This run uses the ASAP7 PDK with modified .lib files. The gates' delay, capacitance and power values were changed, so the results differ from those of the original ASAP7. The other PDK files (.lef, .gds, wire RC) are unchanged.

==> config.mk <==
export PLATFORM = asap7
export DESIGN_NAME = lstm_feature_rx
export DESIGN_NICKNAME = d
export VERILOG_FILES = /design/src/rtl/lstm_feature_rx.sv
export SDC_FILE = /design/constraint.sdc
export NUM_CORES = 1
export LEC_CHECK = 0
export BUFFER_PORTS_ARGS = -buffer_cell BUFx4_ASAP7_75t_R
export CELL_PAD_IN_SITES_DETAIL_PLACEMENT = 1
export CELL_PAD_IN_SITES_GLOBAL_PLACEMENT = 2
export CORE_ASPECT_RATIO = 0.7
export CORE_MARGIN = 1.2
export CORE_UTILIZATION = 38
export CORNER = WC
export DETAILED_ROUTE_END_ITERATION = 8
export MAX_ROUTING_LAYER = M5
export PLACE_DENSITY = 0.88
export SLEW_MARGIN = 20
export SYNTH_ARGS = -nofsm -noshare
export SYNTH_HDL_FRONTEND = slang
export SYNTH_SLANG_ARGS = --single-unit
export WC_NLDM_LIB_FILES = /design/modified/asap7sc7p5t_AO_RVT_SS_nldm_211120.lib /design/modified/asap7sc7p5t_INVBUF_RVT_SS_nldm_220122.lib /design/modified/asap7sc7p5t_OA_RVT_SS_nldm_211120.lib /design/modified/asap7sc7p5t_SIMPLE_RVT_SS_nldm_211120.lib /design/modified/asap7sc7p5t_SEQ_RVT_SS_nldm_220123.lib
==> constraint.sdc <==
# times in ps, capacitances in fF
create_clock -name clk -period 1410 [get_ports clk]
set_clock_uncertainty 15 [all_clocks]
set_input_delay 211.5 -clock clk [delete_from_list [all_inputs] [get_ports clk]]
set_output_delay 211.5 -clock clk [all_outputs]
set_load 0.5 [all_outputs]
==> src/rtl/lstm_feature_rx.sv <==
// Receive-side front end of the LSTM input path: requests one frame of features,
// packs INPUT_SIZE words into a vector and offers it to the core via valid/ready.
module lstm_feature_rx #(
    parameter int INPUT_SIZE = 26,
    parameter int TIME_STEP  = 148,
    parameter int D_WL       = 24,
    localparam int W_W = (INPUT_SIZE > 1) ? $clog2(INPUT_SIZE) : 1,
    localparam int T_W = (TIME_STEP > 1) ? $clog2(TIME_STEP) : 1
) (
    input  logic                       clk,
    input  logic                       rst,
    input  logic                       start,
    output logic                       w_x_en,
    input  logic                       f_in_valid,
    input  logic [D_WL-1:0]            feature_in,
    output logic [INPUT_SIZE*D_WL-1:0] x_vec,
    output logic                       x_valid,
    input  logic                       x_ready,
    output logic [T_W-1:0]             t_idx,
    output logic                       x_last,
    output logic                       done,
    output logic                       busy,
    output logic                       err_overrun
);

    localparam logic [W_W-1:0] W_LAST = W_W'(INPUT_SIZE - 1);
    localparam logic [T_W-1:0] T_LAST = T_W'(TIME_STEP - 1);

    typedef enum logic [1:0] {
        S_IDLE,
        S_REQ,
        S_RECV,
        S_HOLD
    } state_t;

    state_t          state_reg;
    logic [W_W-1:0]  w_cnt_reg;
    logic [T_W-1:0]  t_idx_reg;
    logic            w_x_en_reg;
    logic            x_valid_reg;
    logic            x_last_reg;
    logic            done_reg;
    logic            busy_reg;
    logic            err_overrun_reg;
    logic [D_WL-1:0] word_reg [INPUT_SIZE];
    logic            word_wr;

    assign word_wr = (state_reg == S_RECV) && f_in_valid;

    // Control FSM; every output is registered so the core sees glitch-free strobes.
    always_ff @(posedge clk) begin
        if (rst) begin
            state_reg       <= S_IDLE;
            w_cnt_reg       <= '0;
            t_idx_reg       <= '0;
            w_x_en_reg      <= 1'b0;
            x_valid_reg     <= 1'b0;
            x_last_reg      <= 1'b0;
            done_reg        <= 1'b0;
            busy_reg        <= 1'b0;
            err_overrun_reg <= 1'b0;
        end else begin
            w_x_en_reg <= 1'b0;
            done_reg   <= 1'b0;
            if (f_in_valid && (state_reg != S_RECV)) begin
                err_overrun_reg <= 1'b1;
            end
            case (state_reg)
                S_IDLE: begin
                    if (start) begin
                        t_idx_reg       <= '0;
                        err_overrun_reg <= f_in_valid;
                        w_x_en_reg      <= 1'b1;
                        busy_reg        <= 1'b1;
                        state_reg       <= S_REQ;
                    end
                end
                S_REQ: begin
                    w_cnt_reg <= '0;
                    state_reg <= S_RECV;
                end
                S_RECV: begin
                    if (f_in_valid) begin
                        if (w_cnt_reg == W_LAST) begin
                            x_valid_reg <= 1'b1;
                            x_last_reg  <= (t_idx_reg == T_LAST);
                            state_reg   <= S_HOLD;
                        end else begin
                            w_cnt_reg <= w_cnt_reg + W_W'(1);
                        end
                    end
                end
                S_HOLD: begin
                    if (x_ready) begin
                        x_valid_reg <= 1'b0;
                        x_last_reg  <= 1'b0;
                        if (t_idx_reg == T_LAST) begin
                            done_reg  <= 1'b1;
                            busy_reg  <= 1'b0;
                            state_reg <= S_IDLE;
                        end else begin
                            t_idx_reg  <= t_idx_reg + T_W'(1);
                            w_x_en_reg <= 1'b1;
                            state_reg  <= S_REQ;
                        end
                    end
                end
                default: state_reg <= S_IDLE;
            endcase
        end
    end

    // Frame storage: each word is overwritten in place, never cleared between frames.
    generate
        for (genvar gi = 0; gi < INPUT_SIZE; gi++) begin : g_word
            always_ff @(posedge clk) begin
                if (rst) begin
                    word_reg[gi] <= '0;
                end else if (word_wr && (w_cnt_reg == W_W'(gi))) begin
                    word_reg[gi] <= feature_in;
                end
            end
            assign x_vec[gi*D_WL +: D_WL] = word_reg[gi];
        end
    endgenerate

    assign w_x_en      = w_x_en_reg;
    assign x_valid     = x_valid_reg;
    assign x_last      = x_last_reg;
    assign t_idx       = t_idx_reg;
    assign done        = done_reg;
    assign busy        = busy_reg;
    assign err_overrun = err_overrun_reg;

endmodule
==> asap7_excerpts/config.mk <==
# Some lines of asap7/config.mk
# A value set with ?= is a default, which the design's own settings replace.
export DONT_USE_CELLS          = *x1p*_ASAP7* *xp*_ASAP7*
export DONT_USE_CELLS          += SDF* ICG*
export MIN_ROUTING_LAYER       ?= M2
export MIN_CLK_ROUTING_LAYER   ?= M4
export MAX_ROUTING_LAYER       ?= M7
==> asap7_excerpts/tech.lef <==
# Some lines of asap7/lef/asap7_tech_1x_201209.lef
LAYER M2
  TYPE ROUTING ;
  DIRECTION HORIZONTAL ;
  WIDTH 0.018 ;
  PITCH 0.045 0.036 ;
END M2
LAYER M3
  TYPE ROUTING ;
  DIRECTION VERTICAL ;
  PITCH 0.036 ;
  WIDTH 0.018 ;
END M3
LAYER M4
  TYPE ROUTING ;
  DIRECTION HORIZONTAL ;
  PITCH 0.048 ;
  WIDTH 0.024 ;
END M4
LAYER M5
  TYPE ROUTING ;
  DIRECTION VERTICAL ;
  PITCH 0.048 ;
  WIDTH 0.024 ;
END M5
LAYER M6
  TYPE ROUTING ;
  DIRECTION HORIZONTAL ;
  PITCH 0.064 ;
  WIDTH 0.032 ;
END M6
LAYER M7
  TYPE ROUTING ;
  DIRECTION VERTICAL ;
  PITCH 0.064 ;
  WIDTH 0.032 ;
  TYPE ROUTING ;
  DIRECTION VERTICAL ;
END M7
# Some lines of asap7/lef/asap7sc7p5t_28_R_1x_220121a.lef
SITE asap7sc7p5t
  CLASS CORE ;
  SIZE 0.054 BY 0.270 ;
END asap7sc7p5t
==> asap7_excerpts/setRC.tcl <==
# Some lines of asap7/setRC.tcl
# Resistance in kohm and capacitance in fF, per um of wire. Final timing uses extracted values instead.
set_layer_rc -layer M2 -resistance 4.62311E-02 -capacitance 1.84542E-01
set_layer_rc -layer M3 -resistance 3.63251E-02 -capacitance 1.53955E-01
set_layer_rc -layer M4 -resistance 2.03083E-02 -capacitance 1.89434E-01
set_layer_rc -layer M5 -resistance 1.93005E-02 -capacitance 1.71593E-01
set_layer_rc -layer M6 -resistance 1.18619E-02 -capacitance 1.76146E-01
set_layer_rc -layer M7 -resistance 1.25311E-02 -capacitance 1.47030E-01
set_wire_rc -signal -resistance 3.23151E-02 -capacitance 1.73323E-01
set_wire_rc -clock -resistance 5.13971E-02 -capacitance 1.44549E-01
==> asap7_excerpts/modified/cells.lib <==
/* modified .lib (not the original values) */
/* An excerpt, not the whole library; the values are the modified ones that the flow read. Cells:
   for some kinds of gate, the type with the most total area after synthesis of run 1. It also
   covers part of the worst setup path after synthesis of run 1. Delay tables are given for some
   arcs of that path, cut to the rows and columns near its slews and loads. Where several tables fit
   an arc's edges, the slowest sets its delay; tables that set no delay on this path are left out.
   The other tables are samples, cut to their first index points. All files have the units and
   conditions of the first. Everything else is left out. */
/* /design/modified/asap7sc7p5t_AO_RVT_SS_nldm_211120.lib (modified) */
library (asap7sc7p5t_AO_RVT_SS_nldm_211120) {
  delay_model : table_lookup;
  capacitive_load_unit (1,ff);
  leakage_power_unit : "1pW";
  time_unit : "1ps";
  voltage_unit : "1V";
  input_threshold_pct_fall : 50;
  input_threshold_pct_rise : 50;
  nom_voltage : 0.63;
  output_threshold_pct_fall : 50;
  output_threshold_pct_rise : 50;
  slew_lower_threshold_pct_fall : 10;
  slew_lower_threshold_pct_rise : 10;
  slew_upper_threshold_pct_fall : 90;
  slew_upper_threshold_pct_rise : 90;
  lu_table_template (delay_template_7x7_x1) {
    variable_1 : input_net_transition;
    variable_2 : total_output_net_capacitance;
  }
  cell (AO32x1_ASAP7_75t_R) {
    area : 0.11664;
    leakage_power () {
      value : 897.49;
    }
    pin (Y) {
      direction : output;
      function : "(A1 * A2 * A3) + (B1 * B2)";
      max_capacitance : 46.08;
      timing () {
        related_pin : "A1";
        timing_sense : positive_unate;
        timing_type : combinational;
        cell_rise (delay_template_7x7_x1) {
          index_1 ("5, 10");
          index_2 ("0.72, 1.44, 2.88");
          values ( \
            "35.991, 42.5322, 53.966", \
            "37.505, 44.0631, 55.4579" \
          );
        }
      }
    }
    pin (A1) {
      direction : input;
      capacitance : 0.490327;
    }
    pin (A2) {
      direction : input;
      capacitance : 0.401997;
    }
    pin (A3) {
      direction : input;
      capacitance : 0.452712;
    }
    pin (B1) {
      direction : input;
      capacitance : 0.436162;
    }
    pin (B2) {
      direction : input;
      capacitance : 0.391749;
    }
  }
}
/* /design/modified/asap7sc7p5t_INVBUF_RVT_SS_nldm_220122.lib (modified) */
library (asap7sc7p5t_INVBUF_RVT_SS_nldm_211120) {
  lu_table_template (delay_template_7x7_x1) {
    variable_1 : input_net_transition;
    variable_2 : total_output_net_capacitance;
  }
  power_lut_template (power_template_7x7_x1) {
    variable_1 : input_transition_time;
    variable_2 : total_output_net_capacitance;
  }
  cell (BUFx2_ASAP7_75t_R) {
    area : 0.0729;
    leakage_power () {
      value : 924.091;
    }
    pin (Y) {
      direction : output;
      function : "A";
      max_capacitance : 92.16;
    }
    pin (A) {
      direction : input;
      capacitance : 0.592605;
    }
  }
  cell (BUFx6f_ASAP7_75t_R) {
    area : 0.1458;
    pin (Y) {
      direction : output;
      function : "A";
      max_capacitance : 184.32;
      timing () {
        related_pin : "A";
        timing_sense : positive_unate;
        timing_type : combinational;
        cell_fall (delay_template_7x7_x1) {
          index_1 ("20, 40, 80");
          index_2 ("5.76, 11.52");
          values ( \
            "45.7133, 53.7301", \
            "55.5166, 63.4913", \
            "70.2677, 78.7183" \
          );
        }
      }
    }
    pin (A) {
      direction : input;
      capacitance : 1.30951;
    }
  }
  cell (INVx1_ASAP7_75t_R) {
    area : 0.04374;
    leakage_power () {
      value : 544.512;
    }
    pin (Y) {
      direction : output;
      function : "!A";
      max_capacitance : 46.08;
      timing () {
        related_pin : "A";
        timing_sense : negative_unate;
        timing_type : combinational;
        cell_fall (delay_template_7x7_x1) {
          index_1 ("5, 10");
          index_2 ("1.44, 2.88");
          values ( \
            "16.5284, 26.4262", \
            "19.1345, 29.1262" \
          );
        }
      }
      internal_power () {
        related_pin : "A";
        rise_power (power_template_7x7_x1) {
          index_1 ("5, 10, 20");
          index_2 ("0.72, 1.44, 2.88");
          values ( \
            "0.103549, 0.105147, 0.106284", \
            "0.100589, 0.102867, 0.104207", \
            "0.0971969, 0.0987722, 0.100451" \
          );
        }
      }
    }
    pin (A) {
      direction : input;
      capacitance : 0.746608;
    }
  }
}
/* /design/modified/asap7sc7p5t_OA_RVT_SS_nldm_211120.lib (modified) */
library (asap7sc7p5t_OA_RVT_SS_nldm_211120) {
  lu_table_template (delay_template_7x7_x1) {
    variable_1 : input_net_transition;
    variable_2 : total_output_net_capacitance;
  }
  power_lut_template (power_template_7x7_x1) {
    variable_1 : input_transition_time;
    variable_2 : total_output_net_capacitance;
  }
  cell (OAI21x1_ASAP7_75t_R) {
    area : 0.11664;
    leakage_power () {
      value : 1355.54;
    }
    pin (Y) {
      direction : output;
      function : "(!A1 * !A2) + (!B)";
      max_capacitance : 46.08;
      timing () {
        related_pin : "B";
        timing_sense : negative_unate;
        timing_type : combinational;
        when : "(!A1 * A2)";
        cell_rise (delay_template_7x7_x1) {
          index_1 ("20, 40, 80, 160");
          index_2 ("0.72, 1.44, 2.88");
          values ( \
            "19.0342, 23.3428, 30.3178", \
            "25.1257, 31.1434, 40.4586", \
            "32.6646, 41.19, 54.4418", \
            "42.7453, 54.1969, 72.2869" \
          );
        }
      }
      internal_power () {
        related_pin : "B";
        when : "(!A1 * A2)";
        rise_power (power_template_7x7_x1) {
          index_1 ("5, 10");
          index_2 ("0.72, 1.44");
          values ( \
            "0.359232, 0.363727", \
            "0.352847, 0.357332" \
          );
        }
      }
    }
    pin (A1) {
      direction : input;
      capacitance : 1.24417;
    }
    pin (A2) {
      direction : input;
      capacitance : 1.05798;
    }
    pin (B) {
      direction : input;
      capacitance : 1.41275;
    }
  }
}
/* /design/modified/asap7sc7p5t_SIMPLE_RVT_SS_nldm_211120.lib (modified) */
library (asap7sc7p5t_SIMPLE_RVT_SS_nldm_211120) {
  lu_table_template (delay_template_7x7_x1) {
    variable_1 : input_net_transition;
    variable_2 : total_output_net_capacitance;
  }
  cell (AND3x1_ASAP7_75t_R) {
    area : 0.08748;
    leakage_power () {
      value : 829.29;
    }
    pin (Y) {
      direction : output;
      function : "(A * B * C)";
      max_capacitance : 46.08;
      timing () {
        related_pin : "A";
        timing_sense : positive_unate;
        timing_type : combinational;
        cell_rise (delay_template_7x7_x1) {
          index_1 ("5, 10");
          index_2 ("0.72, 1.44, 2.88");
          values ( \
            "36.5702, 43.2228, 54.7642", \
            "37.9506, 44.564, 56.1384" \
          );
        }
      }
    }
    pin (A) {
      direction : input;
      capacitance : 0.669375;
    }
    pin (B) {
      direction : input;
      capacitance : 0.623582;
    }
    pin (C) {
      direction : input;
      capacitance : 0.622618;
    }
  }
  cell (NAND2x1_ASAP7_75t_R) {
    area : 0.08748;
    leakage_power () {
      value : 815.92;
    }
    pin (Y) {
      direction : output;
      function : "(!A) + (!B)";
      max_capacitance : 46.08;
      timing () {
        related_pin : "A";
        timing_sense : negative_unate;
        timing_type : combinational;
        cell_rise (delay_template_7x7_x1) {
          index_1 ("5, 10");
          index_2 ("0.72, 1.44");
          values ( \
            "16.002, 21.076", \
            "17.7597, 22.8772" \
          );
        }
      }
    }
    pin (A) {
      direction : input;
      capacitance : 1.00814;
    }
    pin (B) {
      direction : input;
      capacitance : 1.00764;
    }
  }
  cell (NOR2x1_ASAP7_75t_R) {
    area : 0.08748;
    leakage_power () {
      value : 649.214;
    }
    pin (Y) {
      direction : output;
      function : "(!A * !B)";
      max_capacitance : 46.08;
      timing () {
        related_pin : "A";
        timing_sense : negative_unate;
        timing_type : combinational;
        cell_rise (delay_template_7x7_x1) {
          index_1 ("5, 10");
          index_2 ("0.72, 1.44");
          values ( \
            "22.1721, 29.5657", \
            "24.7671, 32.2156" \
          );
        }
      }
    }
    pin (A) {
      direction : input;
      capacitance : 1.04363;
    }
    pin (B) {
      direction : input;
      capacitance : 1.06078;
    }
  }
  cell (OR3x1_ASAP7_75t_R) {
    area : 0.08748;
    leakage_power () {
      value : 564.818;
    }
    pin (Y) {
      direction : output;
      function : "(A) + (B) + (C)";
      max_capacitance : 46.08;
    }
    pin (A) {
      direction : input;
      capacitance : 0.823768;
    }
    pin (B) {
      direction : input;
      capacitance : 0.766355;
    }
    pin (C) {
      direction : input;
      capacitance : 0.767136;
    }
  }
  cell (OR4x2_ASAP7_75t_R) {
    area : 0.11664;
    pin (Y) {
      direction : output;
      function : "(A) + (B) + (C) + (D)";
      max_capacitance : 92.16;
      timing () {
        related_pin : "C";
        timing_sense : positive_unate;
        timing_type : combinational;
        cell_fall (delay_template_7x7_x1) {
          index_1 ("10, 20, 40, 80");
          index_2 ("2.88, 5.76, 11.52");
          values ( \
            "100.48, 115.246, 138.869", \
            "102.933, 117.695, 141.236", \
            "107.312, 122.088, 145.647", \
            "116.155, 130.832, 154.465" \
          );
        }
      }
    }
    pin (A) {
      direction : input;
      capacitance : 0.828608;
    }
    pin (B) {
      direction : input;
      capacitance : 0.761652;
    }
    pin (C) {
      direction : input;
      capacitance : 0.758094;
    }
    pin (D) {
      direction : input;
      capacitance : 0.784928;
    }
  }
  cell (OR5x1_ASAP7_75t_R) {
    area : 0.11664;
    pin (Y) {
      direction : output;
      function : "(A) + (B) + (C) + (D) + (E)";
      max_capacitance : 46.08;
      timing () {
        related_pin : "E";
        timing_sense : positive_unate;
        timing_type : combinational;
        cell_fall (delay_template_7x7_x1) {
          index_1 ("10, 20, 40, 80");
          index_2 ("0.72, 1.44");
          values ( \
            "92.6246, 101.776", \
            "95.0903, 104.225", \
            "99.0677, 108.198", \
            "105.745, 114.84" \
          );
        }
      }
    }
    pin (A) {
      direction : input;
      capacitance : 0.724587;
    }
    pin (B) {
      direction : input;
      capacitance : 0.652108;
    }
    pin (C) {
      direction : input;
      capacitance : 0.649791;
    }
    pin (D) {
      direction : input;
      capacitance : 0.651711;
    }
    pin (E) {
      direction : input;
      capacitance : 0.707505;
    }
  }
}
/* /design/modified/asap7sc7p5t_SEQ_RVT_SS_nldm_220123.lib (modified) */
library (asap7sc7p5t_SEQ_RVT_SS_nldm_220123) {
  lu_table_template (delay_template_7x7) {
    variable_1 : input_net_transition;
    variable_2 : total_output_net_capacitance;
  }
  power_lut_template (passive_power_template_7x1) {
    variable_1 : input_transition_time;
  }
  cell (DFFHQNx1_ASAP7_75t_R) {
    area : 0.2916;
    leakage_power () {
      value : 2392.66;
    }
    pin (QN) {
      direction : output;
      function : "IQN";
      max_capacitance : 46.08;
      timing () {
        related_pin : "CLK";
        timing_sense : non_unate;
        timing_type : rising_edge;
        cell_rise (delay_template_7x7) {
          index_1 ("5, 10, 20");
          index_2 ("0.72, 1.44");
          values ( \
            "110.23, 122.456", \
            "113.121, 125.338", \
            "119.009, 131.219" \
          );
        }
      }
    }
    pin (CLK) {
      direction : input;
      capacitance : 0.464504;
      internal_power () {
        when : "(!D * !QN)";
        fall_power (passive_power_template_7x1) {
          index_1 ("5, 10, 20");
          values ( \
            "0.491919, 0.489627, 0.485161" \
          );
        }
      }
    }
    pin (D) {
      direction : input;
      capacitance : 0.545715;
    }
    ff (IQN,IQNN) {
      clocked_on : "CLK";
      next_state : "!D";
    }
  }
}
Results with the modified .lib:
Use of the excerpt's cells after synthesis of run 1

Instances and area:

| cell             | number | area of all instances (µm²) |
|---|---|---|
| DFFHQNx1         | 645    | 188.082 |
| OAI21x1          | 390    | 45.490 |
| INVx1            | 647    | 28.300 |
| AO32x1           | 122    | 14.230 |
| BUFx2            | 190    | 13.851 |
| AND3x1           | 41     | 3.587 |
| BUFx6f           | 11     | 1.604 |
| OR3x1            | 16     | 1.400 |
| NAND2x1          | 14     | 1.225 |
| NOR2x1           | 12     | 1.050 |
| OR5x1            | 6      | 0.700 |
| OR4x2            | 2      | 0.233 |
| other types (18) | 609    | 65.129 |
| total            | 2705   | 364.879 |

Cell delays on the worst setup path before layout of run 1

Ideal clock, no wire load.

Path kind: input -> register
Arrival at the input port: 211.5 ps

Arc by arc:

| cell    | timing arc | transitions  | slew at the input (ps) | fanout | load capacitance (fF) | arc delay (ps) | arrival at the output (ps) |
|---|---|---|---|---|---|---|---|
| INVx1   | A to Y     | rise to fall | 0.0                    | 3      | 2.55                  | 21.5           | 233.0 |
| OR5x1   | E to Y     | fall to fall | 39.3                   | 1      | 1.31                  | 106.4          | 339.4 |
| BUFx6f  | A to Y     | fall to fall | 42.6                   | 8      | 6.69                  | 57.8           | 397.2 |
| BUFx6f  | A to Y     | fall to fall | 27.3                   | 10     | 8.25                  | 52.8           | 449.9 |
| OR4x2   | C to Y     | fall to fall | 30.2                   | 3      | 4.54                  | 113.7          | 563.6 |
| BUFx3   | A to Y     | fall to fall | 57.8                   | 10     | 11.10                 | 85.8           | 649.4 |
| OAI21x1 | B to Y     | fall to rise | 62.8                   | 1      | 0.64                  | 28.6           | 678.1 |
| OA21x2  | B to Y     | rise to rise | 52.6                   | 1      | 0.55                  | 56.8           | 734.8 |

Data arrival time: 734.8 ps
Required time: 1347.0 ps
Path slack: 612.2 ps

Results with the modified .lib:
==> run_results.csv, run 1 <==
group,metric,value,unit
clocking,ctsHoldBuffers,0,
synthesis,synth.avg_cell_area,0.135,µm²
synthesis,yosysSeqAreaShare,51.5,%
clocking,cts_made_buffers,30,
floorplan,start_util,38.5,%
hold_path,min_to,"state_reg[0]",
clocking,cts.sinks,645,
worst_setup_path,critPathMaxFanout,18,
drt,m2_length,4490,µm
drt,routed_wl,11900,µm
floorplan,core,949,µm²
power_and_ir_drop,p_leak,5.15,µW
final_layout,finalNetCount,3282,
global_routing,grt_pass1_wl,16700,µm
final_layout,fin_cells,3512,
drt,ant_nets,0,
synthesis,synthFlopType,"DFFHQNx1",
timing,rsz0062_at_grt,"no",
timing,post-route-min-period,1114,ps
status,status,"complete, no violations",
drt,drtPass1Iterations,5,
drt,dr_wl_m3,5430,µm
final_layout,antenna_cells,0,
worst_setup_path,rrSetupSlack,296,ps
worst_setup_path,end_kind,"register",
synthesis,synthDistinctLibCells,30,
floorplan,die_area,0.00112,mm²
clocking,cts_setup_buffers,0,
clocking,insertion_delay,239,ps
clocking,clockBufferDepth,3,
drt,vias_per_cell,7.88,
global_routing,grt_max_degree,73,
worst_setup_path,critPathTopFamily,"simple AND/OR/NAND/NOR gates",
power_and_ir_drop,powerDensity,1810,mW/mm²
timing,slew_violations,0,
drt,via_count,27700,
clocking,h-tree-depth,1,
place,dp_hpwl,8480,µm
synthesis,synth_area,365,µm²
synthesis,syn-instance-count,2705,
hold_path,hp-start,"start",
floorplan,fp.dieH,28.3,µm
final_layout,largest_register_ff_count,624,
power_and_ir_drop,p_total,805,µW
global_routing,track_usage,16.0,%
timing,fin_crit_sh,79.0,%
drt,m4_length,1400,µm
floorplan,placementRows,95,
final_layout,area_growth,22.0,%
worst_setup_path,cp-start-kind,"register",
worst_setup_path,r2r-start,"state_reg[0]",
worst_setup_path,rr_endpoint,"word_reg[0][357]",
synthesis,synthArstFlopShare,0,%
clocking,cts_tree,"built",
global_routing,overflow,0,
synthesis,yosysWarningCount,2,
worst_setup_path,worstSetupPathType,"reg2reg",
final_layout,fin_area,445,µm²
timing,slew_headroom,20.7,%
worst_setup_path,required,1581,ps
place,placed_area,427,µm²
synthesis,synth_nets,2734,
worst_setup_path,critical_path_buf_inv_count,3,
worst_setup_path,cpPeakStageDelay,215,ps
global_routing,grt_pass1_vias,24800,
hold_path,worstHoldPathCells,3,
job,maxCapViolCount,0,
drt,post_drt_wl_per_cell,3.39,µm
timing,finalSetupTns,0,ps
worst_setup_path,crit_path_frequent_cell,"BUFx2",
place,finalWeightedCongestion,0.670,
worst_setup_path,crit_slowest_cell,"DFFHQNx1",
worst_setup_path,worstPathArrival,1285,ps
timing,hold_slack,30.5,ps
clocking,cts_resized,0,
place,io_buffers,666,
drt,drt_iter0_drc,570,
timing,hold_viol,0,
worst_setup_path,path_cells,"INVx3 -> OR5x1 -> BUFx2 -> OR4x2 -> BUFx2 -> OAI21x1 -> OA21x2",
floorplan,io-pin-count,667,
timing,setup_viol,0,
final_layout,drive_gt1_share,37.4,%
timing,timing.fmax,0.898,GHz
clocking,clockRootBuffer,"BUFx8",
power_and_ir_drop,vdd.ir_drop.worst,0.000929,V
clocking,clkTransAtPathRegs,43,ps
synthesis,synth_seq_cells,645,
floorplan,die_w,39.4,µm
hold_path,hp-class,"in2reg",
place,dp_cells,3432,
drt,post-route-drc-count,0,
worst_setup_path,reg2regPathDepth,7,
timing,tightest_slew,254,ps
-- area by class of cell --
cell class	instances	area (µm²)
inverter	649	28.5
clock buffer	42	10.7
sequential	645	188
tap	238	6.94
clock inverter	11	0.889
multi-input combinational	1168	128
timing repair buffer	759	82.0
fill	5808	504
-- placed cells by master (no fill, tap or decap), types with 38 or more instances in the layout --
cell type    n
OA21x2     390
BUFx4      665
INVx1      646
DFFHQNx1   645
OAI21x1    390
AND3x1      41
AO32x1     122
AO22x1      96
BUFx16f     38
-- power by group --
group	switching, µW	internal (µW)
combinational	28.3	12.5
clock	151	142
sequential	1.80	464
-- cells in the mapped netlist (2+ instances only) --
library cell / n / share of area (%)
DFFHQNx1: 645 / 52
OR5x1: 6 / 0.19
AND4x1: 2 / 0.056
OR4x1: 8 / 0.22
OR2x2: 6 / 0.14
BUFx2: 190 / 3.8
OR4x2: 2 / 0.064
OAI21x1: 390 / 12
NAND2x1: 14 / 0.34
BUFx12f: 6 / 0.43
AOI21x1: 13 / 0.42
AND3x1: 41 / 0.98
AO32x1: 122 / 3.9
NOR2x1: 12 / 0.29
AND5x1: 2 / 0.064
OA21x2: 390 / 11
AO22x1: 96 / 3.5
AND2x2: 8 / 0.19
BUFx3: 35 / 0.84
AO21x1: 33 / 0.79
INVx1: 647 / 7.8
BUFx6f: 11 / 0.44
OA211x2: 4 / 0.13
OR3x1: 16 / 0.38
-- how the worst max path moves through the flow --
stage / startpoint / endpoint / slack, ps / cells past startpoint
floorplan: f_in_valid / word_reg[0][305] / 612 / 8
global placement: rst / word_reg[0][340] / 202 / 7
global route: state_reg[0] / word_reg[0][358] / 265 / 7
detailed placement: rst / word_reg[0][271] / 190 / 7
CTS: state_reg[0] / word_reg[0][358] / 293 / 7
finish: state_reg[0] / word_reg[0][357] / 296 / 7
-- routing by layer --
layer	track usage, %	vias to the layer above	share of wire, %
M3	24.1	1973	46
M4	5.20	514	12
M7	-	-	0
M1	-	9842	-
M2	27.7	15400	38
M6	-	0	0
M5	3.00	0	5.0
-- kinds of logic (layout without fill, tap and decap cells) --
kind of cell           after synthesis  in the layout  share of synthesized area [%]
AO/OA/AOI/OAI                     1051           1051                           32.2
flip-flops                         645            645                           51.5
AND/OR/NAND/NOR                    117            117                           2.92
buffers and inverters              892           1461                           13.3
-- through the flow --
stage | setup WS (ps) | utilization (%)
final | 296 | 46.9
after global routing | 265 | 46.9
after floorplan | 612 | -
after CTS | 293 | 46.2
after detailed placement | 190 | 45.0
after global placement | 202 | 44.8
-- tightest hold or removal path: cells and delay by family --
kind                   cells  cell delay, ps
AOI/OAI and AO/OA          1              36
buffers and inverters      1              49
and+or+nand+nor            1              30
Power figures use the tool's default switching activity.
==> inputs of run 2 (changes only) <==
- CORE_UTILIZATION: 38 -> 35
- PLACE_DENSITY: 0.88 -> 0.82
- clock period: 1410 -> 1120 ps (I/O delays scaled with it)
Results with the modified .lib:
==> run 2 against run 1 <==
Against the previous run:
- critical path depth up 1
- die area up 7.9%
- hold slack worse by 8.9 ps
- cell count up 0.48%
- non-clock buffer count up 3
- cell area up 0.20%
- critical path type unchanged
- largest power group unchanged
==> run_results.csv, run 2 (synthesized netlist as in run 1, its figures left out) <==
group,metric,value,unit
worst_setup_path,cp-start-kind,"register",
final_layout,fin_cells,3529,
place,io_buffers,666,
place,finalWeightedCongestion,0.646,
drt,ant_nets,0,
hold_path,worstHoldPathCells,2,
clocking,cts_tree,"built",
timing,tightest_slew,257,ps
drt,m4_length,1210,µm
clocking,clkTransAtPathRegs,43,ps
clocking,cts_made_buffers,31,
clocking,clockBufferDepth,3,
final_layout,area_growth,22.3,%
clocking,insertion_delay,240,ps
power_and_ir_drop,p_leak,5.15,µW
drt,post_drt_wl_per_cell,3.49,µm
drt,m2_length,4550,µm
floorplan,io-pin-count,667,
floorplan,die_w,41.0,µm
clocking,cts_setup_buffers,0,
worst_setup_path,critPathMaxFanout,49,
floorplan,die_area,0.00121,mm²
worst_setup_path,worstSetupPathType,"reg2reg",
final_layout,largest_register_ff_count,624,
clocking,clockRootBuffer,"BUFx8",
floorplan,core,0.00103,mm²
worst_setup_path,end_kind,"register",
drt,highest_layer,"M5",
clocking,h-tree-depth,1,
power_and_ir_drop,powerDensity,2300,mW/mm²
drt,vias_per_cell,7.90,
global_routing,track_usage,15.2,%
timing,post-route-min-period,968,ps
drt,post-route-drc-count,0,
final_layout,drive_gt1_share,37.5,%
final_layout,antenna_cells,0,
final_layout,most-common-layout-cells,"BUFx4 (665), INVx1 (646), DFFHQNx1 (645)",
timing,finalSetupTns,0,ps
global_routing,grt_pass1_vias,25000,
global_routing,grt_pass1_wl,17000,µm
final_layout,finalNetCount,3286,
timing,hold_slack,21.7,ps
drt,drtPass1Iterations,4,
hold_path,hp-class,"in2reg",
drt,drt_iter0_drc,528,
drt,dr_wl_m3,5830,µm
timing,timing.fmax,1.03,GHz
clocking,cts.sinks,645,
floorplan,start_util,35.5,%
drt,routed_wl,12300,µm
global_routing,overflow,0,
final_layout,final_common_cell,"BUFx4",
timing,setup_viol,0,
worst_setup_path,worstPathArrival,1183,ps
timing,fin_crit_sh,86.4,%
place,dp_hpwl,8650,µm
floorplan,placementRows,99,
global_routing,grt_max_degree,75,
worst_setup_path,required,1335,ps
timing,slew_violations,0,
drt,via_count,27900,
power_and_ir_drop,vdd.ir_drop.worst,0.00104,V
worst_setup_path,reg2regPathDepth,8,
status,status,"complete, no violations",
place,dp_cells,3438,
timing,rsz0062_at_grt,"no",
timing,hold_viol,0,
clocking,cts_resized,0,
final_layout,nFillCells,6108,
floorplan,fp.dieH,29.4,µm
timing,slew_headroom,19.6,%
job,maxCapViolCount,0,
power_and_ir_drop,p_total,1020,µW
run 2: changes by cell type in the layout (fill, tap and decap cells not counted), moves of 2 or more:
cell     change
BUFx16f      -3
BUFx12       -2
INVx3        +3
BUFx8        +3
BUFx4f       -2
INVx2        +3
BUFx10       +5
BUFx6f       -2
run 2: area by class of cell:
class,count,area [µm²],area share [%]
clock buffers,39,10.8,2.42
clock inverters,18,1.60,0.359
inverters,649,28.5,6.38
multi-input cells,1168,128,28.7
flip-flops and latches,645,188,42.2
well taps,248,7.23,1.62
repair buffers,762,81.8,18.3
run 2: critical path: stages, from the launching register on:
cell and delay, ps:
DFFHQNx1 204, INVx1 115, AND3x1 82, AND3x1 91, BUFx3 157, AOI21x1 69
BUFx3 83, BUFx3 70, AO32x1 61
run 2: metrics by stage:
| step | cell area, µm² | worst slack, ps | utilization (%) |
|---|---|---|---|
| final | 446 | 152 | 43.4 |
| after global routing | 446 | 126 | 43.4 |
| after CTS | 440 | 140 | 42.7 |
| after detailed placement | 427 | 152 | 41.5 |
| after global placement | 426 | 188 | 41.4 |
| after floorplan | 365 | 359 | - |
run 2: worst paths after layout:
kind              slack, ps                to              from
hold / removal           22    word_reg[1][9]     feature_in[9]
setup reg to reg        152   word_reg[1][22]      state_reg[1]
setup / recovery        152   word_reg[1][22]      state_reg[1]
hold reg to reg         134  word_reg[1][135]  word_reg[1][135]
run 2: power breakdown:
part	total, µW	switching [µW]	internal [µW]
Combinational	56.1	36.1	16.2
Sequential	587	2.12	584
Clock	382	197	184
Total	1020	235	784
run 2: timing repair:
| action | 4_1_cts | 5_1_grt |
|---|---|---|
| endpoints found under the hold margin | 34 | 0 |
| hold buffers | 8 | 0 |
| endpoints found under the setup margin | 0 | 0 |
run 2: layer usage:
layer  vias up  GRT usage, %
M1        9853             -
M4         595          4.50
M5           0          3.51
M7           -             -
M2       15700          25.4
M6           0             -
M3        1747          23.8
